==> config.mk <==
export PLATFORM = asap7
export DESIGN_NAME = serial_word_tx
export DESIGN_NICKNAME = d
export VERILOG_FILES = /design/src/rtl/serial_tx_pkg.sv /design/src/rtl/bit_counter.sv /design/src/rtl/serial_word_tx.sv
export SDC_FILE = /design/constraint.sdc
export NUM_CORES = 1
export LEC_CHECK = 0
export BUFFER_PORTS_ARGS = -buffer_cell BUFx2_ASAP7_75t_R
export CORE_MARGIN = 2
export CORE_UTILIZATION = 50
export CORNER = WC
export CTS_BUF_LIST = BUFx8_ASAP7_75t_R
export DETAILED_ROUTE_END_ITERATION = 16
export PLACE_DENSITY_LB_ADDON = 0.05
export SLEW_MARGIN = 15
export SYNTH_ARGS = -nofsm -noshare
export SYNTH_HDL_FRONTEND = slang
export SYNTH_HIERARCHICAL = 1
export SYNTH_MINIMUM_KEEP_SIZE = 0
export SYNTH_SLANG_ARGS = --single-unit
==> constraint.sdc <==
# times in ps, capacitances in fF
create_clock -name t_clk -period 500 [get_ports t_clk]
set_clock_uncertainty 5 [all_clocks]
set_input_delay 50 -clock t_clk [delete_from_list [all_inputs] [get_ports t_clk]]
set_output_delay 50 -clock t_clk [all_outputs]
set_load 1 [all_outputs]
==> src/rtl/serial_tx_pkg.sv <==
// Shared constants, state encoding and width helper for the serial word transmitter
// and its companion blocks.
package serial_tx_pkg;

    localparam int unsigned DEF_W = 8;

    typedef enum logic {
        StIdle  = 1'b0,
        StShift = 1'b1
    } tx_state_e;

    // Width of a counter that must reach n-1; never returns less than 1.
    function automatic int unsigned clog2(input int unsigned n);
        int unsigned res;
        res = 0;
        while ((32'd1 << res) < n) begin
            res = res + 1;
        end
        if (res == 0) begin
            res = 1;
        end
        return res;
    endfunction

endpackage

==> src/rtl/bit_counter.sv <==
// Bit-position counter: synchronous clear, count enable, saturates at W-1 and flags it.
module bit_counter
    import serial_tx_pkg::*;
#(
    parameter int unsigned W  = DEF_W,
    parameter int unsigned CW = clog2(W)
) (
    input  logic          i_clk,
    input  logic          i_rst,
    input  logic          i_clr,
    input  logic          i_en,
    output logic [CW-1:0] o_cnt,
    output logic          o_tc
);

    localparam logic [CW-1:0] MaxCnt = CW'(W - 1);

    logic [CW-1:0] r_cnt;
    logic          w_tc;

    assign w_tc = (r_cnt == MaxCnt);

    // Clear takes priority so a reload on the final bit restarts at zero.
    always_ff @(posedge i_clk or posedge i_rst) begin
        if (i_rst) begin
            r_cnt <= '0;
        end else if (i_clr) begin
            r_cnt <= '0;
        end else if (i_en && !w_tc) begin
            r_cnt <= r_cnt + 1'b1;
        end
    end

    assign o_cnt = r_cnt;
    assign o_tc  = w_tc;

endmodule

==> src/rtl/serial_word_tx.sv <==
// Parallel-to-serial word transmitter: LSB first, one bit per clock, start-of-word and
// last-bit markers, gap-free back-to-back words.
module serial_word_tx
    import serial_tx_pkg::*;
#(
    parameter int unsigned W = DEF_W
) (
    input  logic         t_clk,
    input  logic         r,
    input  logic [W-1:0] din,
    input  logic         load_valid,
    output logic         load_ready,
    output logic         so,
    output logic         sw,
    output logic         last,
    output logic         busy
);

    localparam int unsigned   CW     = clog2(W);
    localparam logic [CW-1:0] CntPen = CW'(W - 2);

    tx_state_e     r_state;
    tx_state_e     w_state_d;
    logic [W-1:0]  r_shreg;
    logic [W-1:0]  w_shreg_d;
    logic          r_sw;
    logic          r_last;
    logic          w_sw_d;
    logic          w_last_d;
    logic          w_accept;
    logic          w_cnt_en;
    logic [CW-1:0] w_cnt;
    logic          w_tc;

    assign load_ready = !r && ((r_state == StIdle) || ((r_state == StShift) && w_tc));
    assign w_accept   = load_valid && load_ready;

    bit_counter #(
        .W  (W),
        .CW (CW)
    ) u_bit_counter (
        .i_clk (t_clk),
        .i_rst (r),
        .i_clr (w_accept),
        .i_en  (w_cnt_en),
        .o_cnt (w_cnt),
        .o_tc  (w_tc)
    );

    always_ff @(posedge t_clk or posedge r) begin
        if (r) begin
            r_state <= StIdle;
        end else begin
            r_state <= w_state_d;
        end
    end

    always_comb begin
        w_state_d = r_state;
        unique case (r_state)
            StIdle: begin
                if (w_accept) begin
                    w_state_d = StShift;
                end
            end
            StShift: begin
                if (w_tc && !w_accept) begin
                    w_state_d = StIdle;
                end
            end
            default: w_state_d = StIdle;
        endcase
    end

    // Next values for the registered outputs; last is raised one edge early from cnt==W-2.
    always_comb begin
        w_cnt_en  = 1'b0;
        w_shreg_d = r_shreg;
        w_sw_d    = 1'b0;
        w_last_d  = 1'b0;
        if (w_accept) begin
            w_shreg_d = din;
            w_sw_d    = 1'b1;
        end else if (r_state == StShift) begin
            w_cnt_en  = 1'b1;
            w_shreg_d = r_shreg >> 1;
            w_last_d  = (w_cnt == CntPen);
        end
    end

    always_ff @(posedge t_clk or posedge r) begin
        if (r) begin
            r_shreg <= '0;
            r_sw    <= 1'b0;
            r_last  <= 1'b0;
        end else begin
            r_shreg <= w_shreg_d;
            r_sw    <= w_sw_d;
            r_last  <= w_last_d;
        end
    end

    // After the final shift without a reload the register has drained to zero, so so idles low.
    assign so   = r_shreg[0];
    assign sw   = r_sw;
    assign last = r_last;
    assign busy = (r_state == StShift);

endmodule
==> results of run 1 <==
==> registers in the layout, summed over array words and instances, names as in the netlist <==
signal and flops:
u_bit_counter/o_cnt 3, r_shreg 8, last 1, busy 1, sw 1
==> power groups by stage <==
stage | Sequential [mW] | Combinational [mW] | Clock [mW]
finish | 0.0510 | 0.0688 | 0.0238
global route | 0.0518 | 0.0725 | 0.0252
CTS | 0.0510 | 0.0691 | 0.0243
detailed placement | 0.0515 | 0.0687 | 0
global placement | 0.0512 | 0.0683 | 0
floorplan | 0.0518 | 0.0571 | 0
==> metrics by stage <==
stage	worst slack, ps	util [%]	hold slack (ps)
final	55.7	70.6	16.9
after detailed placement	57.1	67.9	80.4
after floorplan	53.7	-	27.7
after global placement	62.8	67.9	80.2
after global routing	41.3	70.6	17.8
after CTS	56.1	70.6	16.8
==> cells by family after synthesis <==
logic type      share of synthesized area (%)
other cells                             0.800
buf+inv                                  9.07
flops                                    48.5
simple gates                             20.5
compound gates                           21.1
==> metal layers <==
layer / vias to the layer above / GRT usage [%]
M1: 307 / -
M2: 410 / 7.25
M3: 47 / 6.11
M4: 10 / 1.76
M5: 0 / 1.67
M6: 0 / 0
M7: - / 0
==> cell usage after synthesis, types with 2 or more instances <==
| cell type | number | area share, % |
|---|---|---|
| AND2x2 | 7 | 5.6 |
| AND3x1 | 2 | 1.6 |
| AO21x1 | 2 | 1.6 |
| AOI21x1 | 6 | 6.4 |
| DFFASRHQNx1 | 14 | 49 |
| INVx1 | 12 | 4.8 |
| INVx4 | 2 | 1.6 |
| OA211x2 | 2 | 2.1 |
| OA21x2 | 9 | 8.4 |
| OR4x1 | 7 | 6.5 |
| TIEHIx1 | 2 | 0.80 |
==> layout make-up <==
type                    instances  area share [%]
clock buffers                   3            3.75
inverters                      16            5.94
multi-input cells              44            32.5
flip-flops and latches         14            37.9
well taps                      32            6.67
tie cells                      14            4.38
repair buffers                 17            8.85
==> cells in the final DEF, fill, tap and decap left out <==
cell         Yosys  final
OR4x2            1      1
BUFx8            0      3
OR4x1            7      7
AO21x2           1      1
INVx4            2      2
AND2x2           7      7
AO21x1           2      2
OR3x2            1      1
OA211x2          2      2
INVx1           12     12
AND3x1           2      2
AND5x1           1      1
AOI211x1         1      1
INVx2            1      1
OR3x1            1      1
NOR2x2           1      1
AOI21x1          6      6
TIEHIx1          2     14
BUFx2            1     17
DFFASRHQNx1     14     14
OA21x2           9      9
NAND2x1          1      1
INVx3            1      1
NOR2x1           1      1
==> how the worst max path moves through the flow <==
stage | startpoint | to | slack [ps] | cells after the start
2_1_floorplan | u_bit_counter/o_cnt[0]$_DFFE_PP0P_ | u_bit_counter/o_cnt[0]$_DFFE_PP0P_ | 54 | 7
3_3_place_gp | u_bit_counter/o_cnt[1]$_DFFE_PP0P_ | u_bit_counter/o_cnt[1]$_DFFE_PP0P_ | 63 | 8
3_5_place_dp | u_bit_counter/o_cnt[1]$_DFFE_PP0P_ | u_bit_counter/o_cnt[1]$_DFFE_PP0P_ | 57 | 8
4_1_cts | u_bit_counter/o_cnt[1]$_DFFE_PP0P_ | u_bit_counter/o_cnt[1]$_DFFE_PP0P_ | 56 | 8
5_1_grt | u_bit_counter/o_cnt[1]$_DFFE_PP0P_ | u_bit_counter/o_cnt[1]$_DFFE_PP0P_ | 41 | 8
6_report | u_bit_counter/o_cnt[1]$_DFFE_PP0P_ | u_bit_counter/o_cnt[1]$_DFFE_PP0P_ | 56 | 8
==> critical path: stages, from the launching register on <==
cell	delay, ps
DFFASRHQNx1	104
OR3x1	53
INVx1	24
NOR2x2	35
OR3x2	70
AND2x2	42
INVx1	20
OR4x2	28
AND3x1	35
==> impl_metrics.tcl, run 1 <==
set metrics [dict create \
    area_growth_pct 28.0 \
    drc 0 \
    synthArstFlopShare_pct 100 \
    synth_cells 78 \
    post_route_cells_drive_above_1_share_pct 42.6 \
    ioPinCount 16 \
    irDropWorstVdd_v 0.00355 \
    drt-pass1-iter-count 2 \
    hp-class "primary input to asynchronous set/reset pin" \
    clk_latency_ps 60 \
    switching_share_pct 34.1 \
    tns_ps 0 \
    clk_path_buf_depth 2 \
    die_area_um2 75.3 \
    r2r_end "u_bit_counter/o_cnt[1]$_DFFE_PP0P_" \
    ys_seq_elements 14 \
    grt.overflow.total 0 \
    nNetsFinal 121 \
    grt_max_degree 13 \
    cts_resized 0 \
    io_buffers 15 \
    ff_latch_area_um2 5.31 \
    min_period_ps 444 \
    rr_worst_depth 8 \
    dp_hpwl_um 154 \
    worstSetupStartpointType "register" \
    path_clk_slew_ps 18 \
    m4_length_um 20 \
    postCtsSetupBuffers 0 \
    powerDensity_nw_per_um2 10300 \
    place_area_um2 13.5 \
    h-tree-depth 1 \
    grt_setup_unrepaired "no" \
    num_rows 16 \
    drt-initial-drc-count 41 \
    comb_power_share_pct 47.9 \
    cts.sinks 14 \
    crit_arrival_ps 471 \
    fin_cells 140 \
    timing.fmax_ghz 2.25 \
    drtAntennaViolNets 0 \
    design_area_um2 14.0 \
    antenna-diode-count 0 \
    cellLeakagePower_nw 129 \
    fillCellCount 113 \
    m2_length_um 78 \
    multi_input_area_um2 4.55 \
    place_congestion 0.520 \
    slew_headroom_pct 52.0 \
    cap_violations 0 \
    clock-root-buffer "BUFx8" \
    crit_fanout 10 \
    status "complete, no violations" \
    worstPathRequired_ps 527 \
    worst_pin_slew_ps 154 \
    cts_hold_buf 0 \
    ys.warnings.count 33 \
    critPathKind "register to register" \
    initial_core_util_pct 55.1 \
    finalPower_mw 0.144 \
    via_per_inst 5.53 \
    cts_buffers 3 \
    reg2reg_slack_ps 56 \
    wirelength_um 197 \
    hold_viol_final 0 \
    r2r_start "u_bit_counter/o_cnt[1]$_DFFE_PP0P_" \
    dp_cells 137 \
    synth_area_per_cell_um2 0.140 \
    routedWlPerCell_um 1.41 \
    track_usage_pct 3.41 \
    die_w_um 8.68 \
    grt_pass1_vias 748 \
    cts_tree "built" \
    grt_pass1_wl_um 335 \
    fin_crit_sh_pct 88.9 \
    core_area_um2 19.8 \
    synth_ff_type "DFFASRHQNx1" \
    p_clk_share_pct 16.6 \
    yosysSeqAreaShare_pct 48.5 \
    synth_cell_types 24 \
    drv_slew 0 \
    vias 774 \
    dr_wl_m3_um 88 \
    top_layer "M5" \
    intPower_mw 0.0945 \
    cp-end-kind "register" \
    finalSetupViolCount 0 \
    fp.dieH_um 8.68 \
    syn-cell-area_um2 10.9 \
    seqPwrFrac_pct 35.5 \
    p_sw_mw 0.0490 \
]
(Power assumes the default switching activity.)
==> run 2, diff against run 1 <==
--- a/config.mk
+++ b/config.mk
@@ -15,6 +15,4 @@
 export SLEW_MARGIN = 15
 export SYNTH_ARGS = -nofsm -noshare
 export SYNTH_HDL_FRONTEND = slang
-export SYNTH_HIERARCHICAL = 1
-export SYNTH_MINIMUM_KEEP_SIZE = 0
 export SYNTH_SLANG_ARGS = --single-unit
==> run 2 against run 1 <==
Compared with the run above: global-route usage shrank 0.15 points; critical path depth shrank 5; first-iteration DRC count shrank 98%; highest routed layer unchanged.
==> impl_metrics.tcl, run 2 <==
set metrics [dict create \
    status "complete, no violations" \
    cts_buffers 3 \
    intPower_mw 0.0940 \
    place_congestion 0.484 \
    worst_pin_slew_ps 126 \
    cts_hold_buf 0 \
    cp.buffers_inverters 1 \
    synth_cells 76 \
    dr_wl_m3_um 92 \
    setup_ws_ps 99.9 \
    synth_area_leaders "DFFASRHQNx1 (46%), AND2x2 (9.9%), AO22x1 (8.0%), AOI21x1 (7.1%), BUFx6f (3.8%)" \
    worstSetupStartpointType "register" \
    grt_pass1_vias 719 \
    syn-cell-area_um2 11.5 \
    drt-initial-drc-count 1 \
    grt.overflow.total 0 \
    slowest_stage "DFFASRHQNx1" \
    largest_register_ffs 8 \
    cts_tree "built" \
    irDropWorstVdd_v 0.00393 \
    max_flop_register "r_shreg" \
    dp_hpwl_um 153 \
    synth_cell_types 22 \
    core_area_um2 21.6 \
    grt.m3_usage_pct 6.32 \
    critPathTopFamily "flip-flops" \
    powerDensity_nw_per_um2 9990 \
    clk_latency_ps 61 \
    grt_setup_unrepaired "no" \
    synth.top_cell.area_share_pct 46.1 \
    m4_length_um 14 \
    final_cell_mix "BUFx2 (17), DFFASRHQNx1 (14), TIEHIx1 (14), AND2x2 (13), INVx1 (9)" \
    worstPathRequired_ps 445 \
    switching_share_pct 34.0 \
    r2r_end "r_shreg[7]$_DFFE_PP0P_" \
    area_growth_pct 23.9 \
    crit_arrival_ps 345 \
    synth_area_per_cell_um2 0.152 \
    tns_ps 0 \
    cts_resized 0 \
    via_per_inst 5.47 \
    post_route_cells_drive_above_1_share_pct 38.8 \
    io_buffers 15 \
    fin_crit_sh_pct 80.0 \
    cts.sinks 14 \
    m2_usage_pct 6.57 \
    place_ws_ps 168 \
    rr_worst_depth 3 \
    cellLeakagePower_nw 124 \
    finalSetupViolCount 0 \
    num_rows 17 \
    postCtsSetupBuffers 0 \
    reg2reg_slack_ps 177 \
    slew_headroom_pct 60.5 \
    critPathKind "register to output port" \
    ys.warnings.count 1 \
    busiest_layer "M2" \
    die_w_um 8.80 \
    routedWlPerCell_um 1.40 \
    comb_power_share_pct 39.3 \
    cap_violations 0 \
    p_clk_share_pct 20.9 \
    initial_core_util_pct 53.4 \
    grt_max_degree 15 \
    min_period_ps 400 \
    crit_fanout 10 \
    drc 0 \
    yosys-top-cells-count "DFFASRHQNx1 (14), AND2x2 (13), INVx1 (9), AO22x1 (7), AOI21x1 (7)" \
    ioPinCount 16 \
    hold_viol_final 0 \
    h-tree-depth 1 \
    clock-root-buffer "BUFx8" \
    m2_length_um 71 \
    drtAntennaViolNets 0 \
    yosysTopAreaCell "DFFASRHQNx1" \
    timing.fmax_ghz 2.50 \
    seqPwrFrac_pct 39.7 \
    slowest_delay_ps 132 \
    track_usage_pct 3.26 \
    crit_path_cell_trace "NOR3x2 -> OA21x2 -> BUFx2" \
    use_m4_pct 1.48 \
    vias 750 \
    die_area_um2 77.4 \
    ys_seq_elements 14 \
    yosysMostFrequentCell "DFFASRHQNx1" \
    fp.dieH_um 8.80 \
    path_clk_slew_ps 19 \
    antenna-diode-count 0 \
    drt-pass1-iter-count 2 \
    synth_ff_type "DFFASRHQNx1" \
    grt_pass1_wl_um 324 \
    hp-class "primary input to asynchronous set/reset pin" \
    p_sw_mw 0.0485 \
    clk_path_buf_depth 2 \
    yosysSeqAreaShare_pct 46.1 \
    cp-end-kind "output port" \
    synthArstFlopShare_pct 100 \
    layout_commonest_cell "BUFx2" \
    r2r_start "u_bit_counter.o_cnt[1]$_DFFE_PP0P_" \
    drv_slew 0 \
    nNetsFinal 115 \
    wirelength_um 192 \
]
## run 2: cell types whose count changed after synthesis, moves of 3 or more
cell,before,now
AO22x1,0,7
OA21x2,9,2
AND2x2,7,13
OR4x1,7,1
BUFx6f,0,3
INVx1,12,9
## run 2: area by class of cell
| class | count | area [um^2] |
|---|---|---|
| Tap cell | 34 | 0.991 |
| Timing Repair Buffer | 17 | 1.24 |
| Tie cell | 14 | 0.612 |
| Multi-Input combinational cell | 44 | 4.97 |
| Clock buffer | 4 | 0.700 |
| Inverter | 10 | 0.452 |
| Fill cell | 110 | 7.29 |
| Sequential cell | 14 | 5.31 |
## run 2: logic make-up (layout without fill, tap and decap cells)
| family | Yosys count | in the layout | share of synthesized area (%) |
|---|---|---|---|
| flip-flops | 14 | 14 | 46.1 |
| other | 1 | 14 | 0.380 |
| buffers and inverters | 17 | 31 | 10.4 |
| AND/OR/NAND/NOR | 22 | 22 | 18.7 |
| AO/OA/AOI/OAI | 22 | 22 | 24.4 |
## run 2: through the flow
stage	utilization (%)	std cells	power [mW]	hold WS, ps	cell area (um^2)
2_1_floorplan	-	89	0.111	64.9	12.1
3_3_place_gp	62.9	133	0.112	79.1	13.6
3_5_place_dp	62.9	133	0.113	79.5	13.6
4_1_cts	66.2	137	0.143	10.0	14.3
5_1_grt	66.2	137	0.148	12.9	14.3
6_report	66.2	137	0.143	7.71	14.3
## run 2: how the worst max path moves through the flow
stage / startpoint / end / cells after the start
3_3_place_gp: u_bit_counter.o_cnt[1]$_DFFE_PP0P_ / load_ready / 3
5_1_grt: u_bit_counter.o_cnt[0]$_DFFE_PP0P_ / load_ready / 3
6_report: u_bit_counter.o_cnt[1]$_DFFE_PP0P_ / load_ready / 3
2_1_floorplan: busy$_DFF_PP0_ / r_shreg[5]$_DFFE_PP0P_ / 4
3_5_place_dp: u_bit_counter.o_cnt[0]$_DFFE_PP0P_ / load_ready / 3
4_1_cts: u_bit_counter.o_cnt[1]$_DFFE_PP0P_ / load_ready / 3
## run 2: power by group through the flow
stage               Clock, mW  Combinational [mW]  Sequential [mW]
finish                 0.0299              0.0561           0.0567
global route           0.0312              0.0592           0.0578
CTS                    0.0301              0.0566           0.0567
detailed placement          0              0.0563           0.0571
global placement            0              0.0555           0.0567
floorplan                   0              0.0590           0.0523
## run 2: layer usage
layer | up-vias | part of all wire, %
M6 | 0 | 0
M3 | 41 | 48
M7 | - | 0
M2 | 406 | 37
M5 | 0 | 6.8
M1 | 292 | -
M4 | 11 | 7.3
==> run 3, diff against run 2 <==
==> constraint.sdc (replaced) <==
# times in ps, capacitances in fF
create_clock -name t_clk -period 360 [get_ports t_clk]
set_clock_uncertainty 5 [all_clocks]
set_input_delay 36 -clock t_clk [delete_from_list [all_inputs] [get_ports t_clk]]
set_output_delay 36 -clock t_clk [all_outputs]
set_load 1 [all_outputs]
==> run 3 against run 2 <==
Compared with the run above: combinational power is 67% higher; cell area increased by 5.2%; die area is the same; largest power group is now combinational cells; non-clock buffer count grew 10; core utilization up 3.4 points; sequential cell count unchanged; first-iteration DRC count grew to 34 times the previous value; global-route usage rose by 0.34 points; sequential power up 31%; register-to-register slack worse by 140 ps.
==> impl_metrics.tcl, run 3 (synthesis gave the netlist of run 2 again) <==
set metrics [dict create \
    status "complete, no violations" \
    wirelength_um 213 \
    critPathKind "register to output port" \
    routedWlPerCell_um 1.45 \
    crit_arrival_ps 298 \
    fillCellCount 125 \
    timing.fmax_ghz 2.95 \
    die_w_um 8.80 \
    clock-root-buffer "BUFx8" \
    dp_hpwl_um 171 \
    fin_crit_sh_pct 94.2 \
    area_growth_pct 30.4 \
    via_per_inst 5.43 \
    ioPinCount 16 \
    grt_pass1_wl_um 363 \
    vias 798 \
    hp-class "primary input to register" \
    crit_fanout 7 \
    nNetsFinal 125 \
    io_buffers 15 \
    initial_core_util_pct 53.4 \
    worst_pin_slew_ps 78.7 \
    track_usage_pct 3.59 \
    cellLeakagePower_nw 135 \
    drt-initial-drc-count 34 \
    grt_setup_unrepaired "no" \
    worst_hold_slack_ps 7.38 \
    powerDensity_nw_per_um2 13900 \
    place_ws_ps 56.1 \
    grt_max_degree 12 \
    cts_hold_buf 0 \
    hold_viol_final 0 \
    cts_buffers 3 \
    cp-end-kind "output port" \
    drv_slew 0 \
    path_clk_slew_ps 19 \
    die_area_um2 77.4 \
    min_period_ps 339 \
    worstPathRequired_ps 319 \
    place_congestion 0.509 \
    setup_ws_ps 21.0 \
    fin_util_pct 69.6 \
    clk_latency_ps 61 \
    clk_path_buf_depth 2 \
    dp_cells 138 \
    cts.sinks 14 \
    largest_register_ffs 8 \
    antenna-diode-count 0 \
    tns_ps 0 \
    finalSetupViolCount 0 \
    worstSetupStartpointType "register" \
    drtAntennaViolNets 0 \
    drt-pass1-iter-count 2 \
    irDropWorstVdd_v 0.00544 \
    h-tree-depth 1 \
    grt.overflow.total 0 \
    num_rows 17 \
    grt_pass1_vias 803 \
    core_area_um2 21.6 \
    fp.dieH_um 8.80 \
    post_route_cells_drive_above_1_share_pct 44.2 \
    cap_violations 0 \
    reg2reg_slack_ps 41 \
    slew_headroom_pct 75.4 \
    final_cell_mix "BUFx2 (26), DFFASRHQNx1 (14), TIEHIx1 (14), AND2x2 (13), INVx1 (9)" \
    max_flop_register "r_shreg" \
    layout_commonest_cell "BUFx2" \
    drc 0 \
    cts_tree "built" \
    fin_cells 147 \
]
-- run 3: worst paths after layout --
path / end / from / cells past startpoint
max in group asynchronous: u_bit_counter.o_cnt[1]$_DFFE_PP0P_ / r / 3
setup reg to reg: r_shreg[3]$_DFFE_PP0P_ / u_bit_counter.o_cnt[0]$_DFFE_PP0P_ / 4
setup / recovery: busy / busy$_DFF_PP0_ / 3
min in group asynchronous: r_shreg[3]$_DFFE_PP0P_ / r / 3
hold reg to reg: r_shreg[4]$_DFFE_PP0P_ / r_shreg[5]$_DFFE_PP0P_ / 2
hold / removal: u_bit_counter.o_cnt[2]$_DFFE_PP0P_ / load_valid / 2
-- run 3: critical path: stages (launching register included) --
cell and delay (ps):
DFFASRHQNx1 109, INVx2 39, BUFx3 50, BUFx2 37
-- run 3: power breakdown --
part	leakage [nW]	internal, mW	switching [mW]	total (mW)
combinational	88.7	0.0492	0.0444	0.0936
clock	13.2	0.0294	0.0123	0.0416
sequential	33.6	0.0604	0.0136	0.0740
-- run 3: per-layer routing --
| metal | wire length [um] | share of wire [%] | up-vias | GRT usage [%] |
|---|---|---|---|---|
| M1 | - | - | 312 | - |
| M2 | 71 | 33 | 432 | 7.08 |
| M3 | 106 | 50 | 41 | 7.04 |
| M4 | 20 | 9.4 | 13 | 1.69 |
| M5 | 14 | 6.6 | 0 | 1.77 |
| M6 | 0 | 0 | 0 | 0 |
| M7 | 0 | 0 | - | 0 |
-- run 3: per-stage QoR --
| stage | instance area (um^2) | total power, mW |
|---|---|---|
| after floorplan | 12.1 | 0.155 |
| after CTS | 14.8 | 0.207 |
| final | 15.0 | 0.209 |
| after detailed placement | 13.9 | 0.163 |
| after global routing | 15.0 | 0.218 |
| after global placement | 13.9 | 0.161 |
-- run 3: area by class of cell --
cell class / count / area, um^2 / area share (%)
Sequential cell: 14 / 5.31 / 35.3
Multi-Input combinational cell: 44 / 4.97 / 33.1
Timing Repair Buffer: 27 / 1.98 / 13.2
Tap cell: 34 / 0.991 / 6.60
Clock buffer: 4 / 0.700 / 4.66
Tie cell: 14 / 0.612 / 4.08
Inverter: 10 / 0.452 / 3.01
-- run 3: what timing repair did --
action	in CTS	in global routing
setup endpoints to repair	1	2
setup buffers	2	3
gates resized for setup	0	1
endpoints found under the hold margin	0	0
